<file path="src/rtl/hex_entry.sv">
// Operator hex-entry front end: synchronises and debounces four buttons, then
// edits a 32-bit nibble buffer and commits it to the CPU side on Enter.
module hex_entry #(
  parameter int unsigned DEB_CYCLES = 20'd500000,
  parameter int unsigned CNT_W      = 20
) (
  input  logic        clk,
  input  logic        rst,
  input  logic [3:0]  key_val,
  input  logic        key_press,
  input  logic        key_bksp,
  input  logic        key_clr,
  input  logic        key_enter,
  output logic [31:0] dig,
  output logic [3:0]  digit_count,
  output logic [7:0]  blank_mask,
  output logic        full,
  output logic [31:0] data_out,
  output logic        data_valid
);

  localparam int unsigned BTN_PRESS = 0;
  localparam int unsigned BTN_BKSP  = 1;
  localparam int unsigned BTN_CLR   = 2;
  localparam int unsigned BTN_ENTER = 3;
  localparam logic [CNT_W-1:0] DEB_LAST = CNT_W'(DEB_CYCLES - 1);

  logic [3:0]       w_btn_raw;
  logic [3:0]       r_btn_p0;
  logic [3:0]       r_btn_p1;
  logic [3:0]       r_val_p0;
  logic [3:0]       r_val_p1;
  logic [CNT_W-1:0] r_deb_cnt [4];
  logic [3:0]       r_stable;
  logic [3:0]       r_pulse;

  logic [31:0]      r_dig;
  logic [3:0]       r_count;
  logic [7:0]       r_blank;
  logic             r_full;
  logic [31:0]      r_data_out;
  logic             r_data_valid;

  logic [31:0]      w_dig_nx;
  logic [3:0]       w_count_nx;
  logic             w_commit;

  // Unentered nibbles are the ones at or above the current count.
  function automatic logic [7:0] blank_of(input logic [3:0] count);
    logic [7:0] mask;
    mask = 8'hFF << count;
    return mask;
  endfunction

  assign w_btn_raw = {key_enter, key_clr, key_bksp, key_press};

  // Stage p0/p1: two-flop synchronisers for buttons and switch value
  always_ff @(posedge clk) begin
    if (rst) begin
      r_btn_p0 <= '0;
      r_btn_p1 <= '0;
      r_val_p0 <= '0;
      r_val_p1 <= '0;
    end else begin
      r_btn_p0 <= w_btn_raw;
      r_btn_p1 <= r_btn_p0;
      r_val_p0 <= key_val;
      r_val_p1 <= r_val_p0;
    end
  end

  // Debounce: the action pulse is registered on the same edge the stable
  // level rises, so a press costs no extra cycle for edge detection.
  always_ff @(posedge clk) begin
    if (rst) begin
      for (int i = 0; i < 4; i++) begin
        r_deb_cnt[i] <= '0;
      end
      r_stable <= '0;
      r_pulse  <= '0;
    end else begin
      for (int i = 0; i < 4; i++) begin
        if (r_btn_p1[i] == r_stable[i]) begin
          r_deb_cnt[i] <= '0;
          r_pulse[i]   <= 1'b0;
        end else if (r_deb_cnt[i] == DEB_LAST) begin
          r_deb_cnt[i] <= '0;
          r_stable[i]  <= r_btn_p1[i];
          r_pulse[i]   <= r_btn_p1[i];
        end else begin
          r_deb_cnt[i] <= r_deb_cnt[i] + 1'b1;
          r_pulse[i]   <= 1'b0;
        end
      end
    end
  end

  // Edit actions, one per cycle in priority clr > enter > bksp > digit
  always_comb begin
    w_dig_nx   = r_dig;
    w_count_nx = r_count;
    w_commit   = 1'b0;
    if (r_pulse[BTN_CLR]) begin
      w_dig_nx   = '0;
      w_count_nx = '0;
    end else if (r_pulse[BTN_ENTER]) begin
      w_commit   = 1'b1;
      w_dig_nx   = '0;
      w_count_nx = '0;
    end else if (r_pulse[BTN_BKSP]) begin
      if (r_count != 4'd0) begin
        w_dig_nx   = {4'h0, r_dig[31:4]};
        w_count_nx = r_count - 4'd1;
      end
    end else if (r_pulse[BTN_PRESS]) begin
      if (r_count != 4'd8) begin
        w_dig_nx   = {r_dig[27:0], r_val_p1};
        w_count_nx = r_count + 4'd1;
      end
    end
  end

  // Stage p2: edit buffer, derived display outputs and commit port
  always_ff @(posedge clk) begin
    if (rst) begin
      r_dig        <= '0;
      r_count      <= '0;
      r_blank      <= 8'hFF;
      r_full       <= 1'b0;
      r_data_out   <= '0;
      r_data_valid <= 1'b0;
    end else begin
      r_dig        <= w_dig_nx;
      r_count      <= w_count_nx;
      r_blank      <= blank_of(w_count_nx);
      r_full       <= (w_count_nx == 4'd8);
      r_data_valid <= w_commit;
      if (w_commit) begin
        r_data_out <= r_dig;
      end
    end
  end

  assign dig         = r_dig;
  assign digit_count = r_count;
  assign blank_mask  = r_blank;
  assign full        = r_full;
  assign data_out    = r_data_out;
  assign data_valid  = r_data_valid;

endmodule

</file>
<file path="config.mk">
export PLATFORM = asap7
export DESIGN_NAME = hex_entry
export DESIGN_NICKNAME = d
export VERILOG_FILES = /design/src/rtl/hex_entry.sv
export SDC_FILE = /design/constraint.sdc
export NUM_CORES = 1
export LEC_CHECK = 0
export ABC_CLOCK_PERIOD_IN_PS = 510
export CELL_PAD_IN_SITES_DETAIL_PLACEMENT = 0
export CELL_PAD_IN_SITES_GLOBAL_PLACEMENT = 1
export CORE_MARGIN = 1
export CORE_UTILIZATION = 30
export CORNER = TC
export DETAILED_ROUTE_END_ITERATION = 10
export DONT_BUFFER_PORTS = 1
export GPL_TIMING_DRIVEN = 0
export PLACE_DENSITY = 0.57
export SETUP_SLACK_MARGIN = 15.0
export SLEW_MARGIN = 20
export SYNTH_ARGS = -nofsm -noshare
export SYNTH_HDL_FRONTEND = slang
export SYNTH_SLANG_ARGS = --single-unit
</file>
<file path="constraint.sdc">
# times in ps, capacitances in fF
create_clock -name clk -period 510 [get_ports clk]
set_clock_uncertainty 5 [all_clocks]
set_input_delay 25.5 -clock clk [delete_from_list [all_inputs] [get_ports clk]]
set_output_delay 25.5 -clock clk [all_outputs]
set_load 0.5 [all_outputs]
</file>
Word level (Yosys, flattened, before mapping)

Memory sizes are Yosys's and may differ from the RTL's.
Index checks and enable logic that the tools add are counted.

Memories: 1
Input port bits: 10
Logic and storage cells: 140
Output and inout port bits: 78
Bits in registers: 102
RAM bits: 80

Memory list:

| name      | words | width | read ports | clocked after Yosys merged registers in | wr ports | RTL line | RTL |
|---|---|---|---|---|---|---|---|
| r_deb_cnt | 4     | 20    | 4          | 0                                       | 4        | 33       | `logic [CNT_W-1:0] r_deb_cnt [4];` |

Equal/unequal tests: 11
Bitwise logic cells: 20
Muxes and demuxes: 70
Shifts and indexed selects: 1
Reductions and logical operators: 13
$add $sub $neg: 6

Operators with widths:

| operator                                                                 | count |
|---|---|
| 20-bit 2-to-1 mux                                                        | 12 |
| 32-bit 2-to-1 mux                                                        | 4 |
| 20-bit by 1-bit adder with 20-bit output (second input constant)         | 4 |
| 20-bit by 19-bit == test with 1-bit output (second input constant)       | 4 |
| 1-bit 2-to-1 mux                                                         | 48 |
| 4-bit 2-to-1 mux                                                         | 6 |
| 3-bit OR reduction                                                       | 5 |
| 1-bit OR                                                                 | 12 |
| 1-bit inverter                                                           | 8 |
| 2-bit AND reduction                                                      | 4 |
| 8-bit by 4-bit left shift with 8-bit output (first input constant)       | 1 |
| 4-bit by 1-bit adder with 4-bit output (second input constant)           | 1 |
| 1-bit == test                                                            | 4 |
| 4-bit == test (second input constant)                                    | 1 |
| 4-bit inequality test (second input constant)                            | 1 |
| 2-bit nonzero test                                                       | 2 |
| 4-bit nonzero test                                                       | 1 |
| 4-bit by 1-bit subtractor with 4-bit output (second input constant)      | 1 |
| 3-bit AND reduction                                                      | 1 |
| 2-bit by 1-bit inequality test with 1-bit output (second input constant) | 1 |

Logic depth before layout (Yosys ltp)

Gate-level depths: netlist of the first run.

Depth after elaboration: 7
Mapped depth: 8
Mapped depth without buffers: 6

Least setup slack after synthesis of the first run

Ideal clock, no wire load.

Path kind: reg-to-reg
Start point: mem r_deb_cnt[0][0]
End point: mem r_deb_cnt[0][17]
Path buffers: 1
Setup time: 16.9 ps
Period minus slack after synthesis: 312.1 ps
Required time: 488.1 ps
Slack: 197.9 ps
Arrival time: 290.2 ps
Stages on the path, launching flop included: 7
Path through: DFFHQNx1 -> OR5x1 -> BUFx3 -> OR3x1 -> OR5x1 -> XOR2x2 -> AND2x2

RTL lines:

| item        | RTL line |
|---|---|
| from (decl) | 33 |

==> reports/metrics.cfg, run 1 <==
[logic_synthesis]
synth_flop_cell = DFFHQNx1
syn_area_sq_um = 114
synth_seq_area_share_pct = 46.7
yosys_warnings = 1
syn_area_per_cell_sq_um = 0.135
synthCells = 840
async_reset_ff_share_pct = 0
syn_nets = 850
ys_seq_elements = 182
yosys.cell_types.count = 38

[cts]
clk_latency_ps = 87
clk_pin_slew_worst_paths_ps = 20
cts_buffer_depth = 2
clkSinkCount = 182
cts_hold_buf = 38
cts_root_buf = BUFx4
postCtsSetupBuffers = 0
post_cts_resized = 0
cts_buffers = 17
htreeDepth = 4
cts_tree = done

[grt]
track_usage_pct = 5.89
grt_pass1_vias = 6727
grt_pass1_wl_um = 3460
grt_max_degree = 17
grt.overflow.total = 0

[cells_and_area]
post_route_cells_drive_above_1_share_pct = 32.8
fillers = 1719
seq_area_sq_um = 53.1
syn_to_final_growth_pct = 12.0
nNetsFinal = 910
diodes = 0
final_common_cell = DFFHQNx1
mostFrequentLayoutCells = DFFHQNx1, INVx1, BUFx2
final_util_pct = 34.3
multi_input_area_sq_um = 52.0

[critical_path]
reg2regPathDepth = 6
crit_arrival_ps = 400
crit_fanout = 8
crit_required_ps = 578
endpoint_kind = flop
cp-start-kind = flop
path_class = reg -> reg

[min_path]
holdCritPathClass = in -> reg
hold-path-cell-count = 4

[drt]
dr.pass1.iters = 4
first_iter_violations = 160
wl_m3_um = 1050
wire_per_inst_um = 2.10
drc = 0
wl_m4_um = 175
via_per_inst = 6.82
highest_layer = M5
wl_m2_um = 946
routed-via-count = 7188
postRouteAntennaNets = 0
drt-total-wl_um = 2220

[power]
powerDensity_nw_per_um2 = 6710
power.static_leakage_nw = 122
ir_worst_vdd_uv = 2150

[floorplan]
fp.dieH_um = 21.5
row_count = 71
dieArea_sq_um = 461
die_x_um = 21.5
ioPinCount = 88
start_util_pct = 30.6
core_area_sq_um = 372

[sta]
drv_slew = 0
tightest_slew_ps = 77.5
period_share_pct = 65.2
fin_setup_tns_ps = 0
period_needed_ps = 332
relSlewSlack_pct = 75.8
finalHoldViolations = 0
rsz0062_at_grt = false
fmax_mhz = 3010
setup_violations = 0

[job]
max_cap_viol_count = 0

[placement]
post-dp-hpwl_um = 1610
gp_congestion = 0.523
io_buffers = 0

[status]
status = complete, no violations

[metal layers]
metal | vias up | global-route usage, %
M1 | 2976 | -
M2 | 3914 | 13.4
M3 | 235 | 11.7
M4 | 63 | 2.47
M5 | 0 | 1.28
M6 | 0 | 0
M7 | - | 0
[sequential cells by signal, summed over array words and instances (netlist names)]
signal       cells
dig             32
r_pulse          4
full             1
data_out        32
r_stable         4
r_val_p1         4
r_deb_cnt       80
data_valid       1
blank_mask       8
r_btn_p0         4
r_val_p0         4
digit_count      4
r_btn_p1         4
[cells in the mapped netlist (2+ instances only)]
| library cell | number | area, sq um |
|---|---|---|
| OR2x2 | 44 | 3.85 |
| AO21x1 | 12 | 1.05 |
| NOR2x1 | 18 | 1.57 |
| BUFx3 | 6 | 0.525 |
| AND2x2 | 29 | 2.54 |
| OR4x1 | 18 | 1.84 |
| OA31x2 | 2 | 0.437 |
| OR3x1 | 73 | 6.39 |
| NOR3x1 | 2 | 0.321 |
| AOI211x1 | 29 | 5.07 |
| AND5x1 | 4 | 0.467 |
| OA211x2 | 67 | 7.81 |
| DFFHQNx1 | 182 | 53.1 |
| OR2x4 | 2 | 0.233 |
| XOR2x2 | 17 | 2.73 |
| OA21x2 | 8 | 0.816 |
| NAND2x1 | 54 | 4.72 |
| AND3x1 | 70 | 6.12 |
| OAI21x1 | 15 | 1.75 |
| OR5x1 | 7 | 0.816 |
| XNOR2x2 | 3 | 0.481 |
| AND4x1 | 11 | 1.12 |
| BUFx2 | 41 | 2.99 |
| INVx1 | 112 | 4.90 |
[where the power goes]
group	switching [mW]	internal, mW
clock network	0.163	0.250
logic	0.00866	0.00794
registers	0.00150	0.424
total	0.174	0.681
[kinds of logic (layout without fill, tap and decap cells)]
group                  count (synthesis)  count (layout)  share of synthesized area (%)
flip-flops                           182             182                           46.7
AO/OA/AOI/OAI                        139             139                           15.8
buffers and inverters                160             232                           7.53
XOR/XNOR                              21              21                           2.98
AND/OR/NAND/NOR                      338             338                           27.0
[stage by stage]
| step | hold WS (ps) | power (mW) | instances | area, sq um | setup slack, ps |
|---|---|---|---|---|---|
| 6_report | 7.46 | 0.855 | 1054 | 127 | 178 |
| 5_1_grt | 7.48 | 0.875 | 1054 | 127 | 168 |
| 4_1_cts | 0.0818 | 0.862 | 1051 | 127 | 180 |
| 3_5_place_dp | 26.8 | 0.453 | 982 | 118 | 182 |
| 3_3_place_gp | 26.8 | 0.453 | 982 | 118 | 181 |
| 2_1_floorplan | 26.5 | 0.450 | 840 | 114 | 198 |
[cell type report]
cell class | count | area share, %
inverters | 112 | 3.85
well taps | 142 | 3.25
clock inverters | 5 | 0.504
clock buffers | 26 | 4.65
repair buffers | 41 | 2.35
multi-input cells | 498 | 40.9
flip-flops and latches | 182 | 41.7
plain buffers | 48 | 2.87
[worst max-delay path, stage by stage, from the launching register on]
cell and delay [ps]:
DFFHQNx1 70, OR5x1 48, BUFx3 27, OR3x1 46, OR5x1 62, XOR2x2 39, AND2x2 19
[path summary, 6_finish.rpt]
check                             startpoint  slack (ps)                           to
hold reg to reg       r_val_p0[3]$_SDFF_PP0_          38       r_val_p1[3]$_SDFF_PP0_
hold / removal                           rst           7       r_val_p1[0]$_SDFF_PP0_
setup reg to reg  r_deb_cnt[0][0]$_SDFF_PN0_         178  r_deb_cnt[0][17]$_SDFF_PN0_
setup / recovery  r_deb_cnt[0][0]$_SDFF_PN0_         178  r_deb_cnt[0][17]$_SDFF_PN0_
Power figures use the tool's default switching activity.
==> run 2: changes to the inputs <==
ABC_CLOCK_PERIOD_IN_PS = 280   (was 510)
PLACE_DENSITY = 0.59   (was 0.57)
clock period = 280 ps   (was 510 ps; I/O delays follow)
==> reports/metrics.cfg, run 2 (same netlist as run 1, synthesis figures left out) <==
[drt]
first_iter_violations = 160
postRouteAntennaNets = 0
wire_per_inst_um = 2.09
wl_m4_um = 180
wl_m3_um = 1040
routed-via-count = 7604
via_per_inst = 6.75
wl_m2_um = 1080
dr.pass1.iters = 3
drc = 0
drt-total-wl_um = 2350

[grt]
track_usage_pct = 6.11
grt_pass1_wl_um = 3610
grt_max_degree = 17
grt.overflow.total = 0
grt_pass1_vias = 6959

[power]
total_power_mw = 1.49
clockPowerShare_pct = 45.7
ir_worst_vdd_uv = 5450
power.static_leakage_nw = 147
powerDensity_nw_per_um2 = 10900
pwr-share-seq_pct = 51.8
p_comb_share_pct = 2.5
p_int_mw = 1.19
switching_share_pct = 20.5
switchingPower_mw = 0.306

[min_path]
hold-path-cell-count = 4
holdCritPathClass = in -> reg

[critical_path]
crit_chain = OR4x1, OR3x2, OR5x1, XOR2x2, AND2x2
reg2regPathDepth = 5
path_class = reg -> reg
crit_arrival_ps = 364
endpoint_kind = flop
crit_fanout = 5
crit_required_ps = 347
slowest_stage = DFFHQNx1
critPathMaxStageDelay_ps = 72
cp-start-kind = flop

[floorplan]
start_util_pct = 30.6
dieArea_sq_um = 461
core_area_sq_um = 372
ioPinCount = 88
fp.dieH_um = 21.5
die_x_um = 21.5
row_count = 71

[cells_and_area]
seq_area_sq_um = 53.1
nNetsFinal = 984
final_common_cell = DFFHQNx1
largest_reg_flops = 80
mostFrequentLayoutCells = DFFHQNx1, INVx1, OR3x1
fillers = 1778
multi_input_area_sq_um = 53.1
final_util_pct = 36.8
regMostFlops = r_deb_cnt
post_route_cells_drive_above_1_share_pct = 39.4
syn_to_final_growth_pct = 20.4
diodes = 0

[sta]
finalHoldViolations = 0
fmax_mhz = 3360
period_share_pct = 106
relSlewSlack_pct = 80.9
fin_setup_tns_ps = -94.8
tightest_slew_ps = 61.2
setup_violations = 21
rsz0062_at_grt = true
period_needed_ps = 297
drv_slew = 0
setup_slack_ps = -17.4

[placement]
post-dp-hpwl_um = 1590
gp_congestion = 0.527
io_buffers = 0

[job]
max_cap_viol_count = 0

[status]
violations = setup timing
status = complete, but fails checks

[cts]
cts_root_buf = BUFx4
cts_tree = done
htreeDepth = 4
clkSinkCount = 182
clk_latency_ps = 86
clk_pin_slew_worst_paths_ps = 19
cts_buffers = 17
cts_buffer_depth = 2

## run 2: critical path, delay by kind of cell, from the launching register on
family / cells / cell delay, ps
XOR/XNOR: 1 / 38
flip-flops: 1 / 72
AND/OR/NAND/NOR: 4 / 167
## run 2: path summary, 6_finish.rpt
| path | endpoint | slack (ps) | start |
|---|---|---|---|
| worst max register to register | r_deb_cnt[0][17]$_SDFF_PN0_ | -17 | r_deb_cnt[0][5]$_SDFF_PN0_ |
| worst min register to register | r_val_p1[2]$_SDFF_PP0_ | 39 | r_val_p0[2]$_SDFF_PP0_ |
| worst max-delay path | r_deb_cnt[0][17]$_SDFF_PN0_ | -17 | r_deb_cnt[0][5]$_SDFF_PN0_ |
| worst min-delay path | r_btn_p1[0]$_SDFF_PP0_ | 4 | rst |
## run 2: per-layer routing
layer,vias to the layer above,track usage [%],part of all wire (%)
M1,3120,-,-
M2,4173,14.7,46
M7,-,0,0
M4,46,2.58,7.7
M5,0,1.30,2.2
M6,0,0,0
M3,265,11.3,44
## run 2: layout make-up
class,count,area share [%]
Multi-Input combinational cell,498,38.8
Sequential cell,182,38.8
Timing Repair Buffer,115,7.98
Clock buffer,26,3.87
Inverter,112,3.68
Buffer,48,3.61
Tap cell,142,3.03
Clock inverter,4,0.234
## run 2: repair_timing
item,CTS,global route
resized for setup,53,35
hold buffers,41,0
cloned,4,4
pin swaps,87,55
endpoints found under the hold margin,55,0
setup buffers,57,10
setup endpoints to repair,118,131
## run 2: power groups by stage
stage	Clock (mW)	Sequential (mW)	Combinational [mW]
after floorplan	0	0.802	0.0186
after global placement	0	0.803	0.0227
after detailed placement	0	0.803	0.0226
after CTS	0.694	0.775	0.0360
after global routing	0.715	0.773	0.0388
final	0.683	0.775	0.0368
## run 2: through the flow
step	std cells	hold slack, ps	area [sq um]	setup slack [ps]
after floorplan	840	15.0	115	-31.8
after global placement	982	15.3	119	-46.7
after detailed placement	982	15.3	119	-47.7
after CTS	1114	2.75	135	-17.4
after global routing	1127	4.09	137	-27.0
final	1127	4.37	137	-17.4
==> run 3: changes to the inputs <==
CTS_BUF_LIST = BUFx16f_ASAP7_75t_R   (was unset)
==> reports/metrics.cfg, run 3 (same netlist as run 1, synthesis figures left out) <==
[cts]
htreeDepth = 4
cts_root_buf = BUFx16f
cts_buffers = 17
cts_buffer_depth = 2
clk_latency_ps = 61
cts_tree = done
clkSinkCount = 182
clk_pin_slew_worst_paths_ps = 13

[floorplan]
core_area_sq_um = 372
die_x_um = 21.5
dieArea_sq_um = 461
start_util_pct = 30.6
ioPinCount = 88
fp.dieH_um = 21.5
row_count = 71

[critical_path]
rrSetupSlack_ps = -15
endpoint_kind = flop
path_class = reg -> reg
crit_arrival_ps = 337
crit_required_ps = 322
r2r-start = r_deb_cnt[3][4]$_SDFF_PN0_
startpoint = r_deb_cnt[3][4]$_SDFF_PN0_
rr_endpoint = r_deb_cnt[3][18]$_SDFF_PN0_
reg2regPathDepth = 6
crit_fanout = 4
cp-start-kind = flop
crit_end = r_deb_cnt[3][18]$_SDFF_PN0_

[sta]
setup_slack_ps = -14.9
drv_slew = 0
fmax_mhz = 3390
setup_violations = 12
period_share_pct = 105
relSlewSlack_pct = 82.1
finalHoldViolations = 0
fin_setup_tns_ps = -87.1
tightest_slew_ps = 57.4
period_needed_ps = 295
rsz0062_at_grt = true

[drt]
drt-total-wl_um = 2360
routed-via-count = 7575
wire_per_inst_um = 2.10
first_iter_violations = 151
wl_m4_um = 176
via_per_inst = 6.76
dr.pass1.iters = 3
wl_m3_um = 1050
postRouteAntennaNets = 0
wl_m2_um = 1080
drc = 0

[cells_and_area]
mostFrequentLayoutCells = DFFHQNx1, INVx1, OR3x1
regMostFlops = r_deb_cnt
largest_reg_flops = 80
fillers = 1752
final_common_cell = DFFHQNx1
diodes = 0
syn_to_final_growth_pct = 21.7
nNetsFinal = 978
post_route_cells_drive_above_1_share_pct = 38.7

[placement]
place_ws_ps = -47.7
io_buffers = 0
gp_congestion = 0.527
post-dp-hpwl_um = 1590

[grt]
grt_max_degree = 17
grt.overflow.total = 0
track_usage_pct = 6.10
grt_pass1_wl_um = 3590
grt_pass1_vias = 6929

[min_path]
holdCritPathClass = in -> reg

[status]
violations = setup timing
status = complete, but fails checks

[power]
switchingPower_mw = 0.339
p_comb_share_pct = 2.2
p_int_mw = 1.29
pwr-share-seq_pct = 47.8
total_power_mw = 1.63
powerDensity_nw_per_um2 = 11800
clockPowerShare_pct = 50.0
switching_share_pct = 20.8
power.static_leakage_nw = 151
ir_worst_vdd_uv = 6110

[job]
max_cap_viol_count = 0

run 3: cell types whose count changed in the layout (fill, tap and decap cells not counted), sizes merged:
cell / delta
BUF: -12
INV: +6
run 3: through the flow:
| stage | cell area, sq um | instances | hold WS (ps) | utilization, % |
|---|---|---|---|---|
| after global routing | 138 | 1121 | 2.84 | 37.2 |
| after detailed placement | 119 | 982 | 15.3 | 32.0 |
| final | 138 | 1121 | 4.45 | 37.2 |
| after CTS | 135 | 1103 | 1.01 | 36.4 |
| after floorplan | 115 | 840 | 15.0 | - |
| after global placement | 119 | 982 | 15.3 | 32.0 |
run 3: area by class of cell:
| type | count | area (sq um) | share of cell area [%] |
|---|---|---|---|
| plain buffers | 48 | 4.94 | 3.57 |
| clock buffers | 20 | 6.42 | 4.64 |
| clock inverters | 10 | 0.612 | 0.443 |
| inverters | 112 | 5.03 | 3.64 |
| multi-input cells | 498 | 53.2 | 38.5 |
| flip-flops and latches | 182 | 53.1 | 38.4 |
| well taps | 142 | 4.14 | 2.99 |
| repair buffers | 109 | 10.9 | 7.89 |
run 3: worst max-delay path: stages, from the launching register on:
cell	delay [ps]
DFFHQNx1	52
OR5x1	52
BUFx6f	21
OR4x2	52
OR4x1	53
OAI21x1	16
AND3x2	29
run 3: layer usage:
metal / vias up / part of all wire [%] / GRT usage (%)
M7: - / 0 / 0
M6: 0 / 0 / 0
M5: 0 / 2.2 / 1.24
M4: 48 / 7.5 / 2.54
M3: 255 / 44 / 11.2
M2: 4164 / 46 / 14.9
M1: 3108 / - / -
run 3: what timing repair did:
item	in CTS	in global routing
gates cloned	4	5
endpoints found under the setup margin	119	125
setup buffers	56	13
endpoints found under the hold margin	8	0
resized for setup	48	47
hold buffers	31	0
pin swaps	44	60
run 3: power by group through the flow:
stage,combinational [mW],clock [mW],sequential (mW)
floorplan,0.0186,0,0.802
global placement,0.0227,0,0.803
detailed placement,0.0226,0,0.803
CTS,0.0340,0.827,0.781
global route,0.0371,0.848,0.779
finish,0.0352,0.816,0.781
run 3: worst min path at each step:
stage | end | cells past startpoint | slack [ps] | from
floorplan | r_btn_p0[0]$_SDFF_PP0_ | 1 | 15 | key_press
global placement | r_btn_p0[1]$_SDFF_PP0_ | 1 | 15 | key_bksp
detailed placement | r_val_p0[1]$_SDFF_PP0_ | 1 | 15 | key_val[1]
CTS | r_val_p0[2]$_SDFF_PP0_ | 4 | 1 | key_val[2]
global route | r_val_p0[2]$_SDFF_PP0_ | 4 | 3 | key_val[2]
finish | r_val_p0[2]$_SDFF_PP0_ | 4 | 4 | key_val[2]
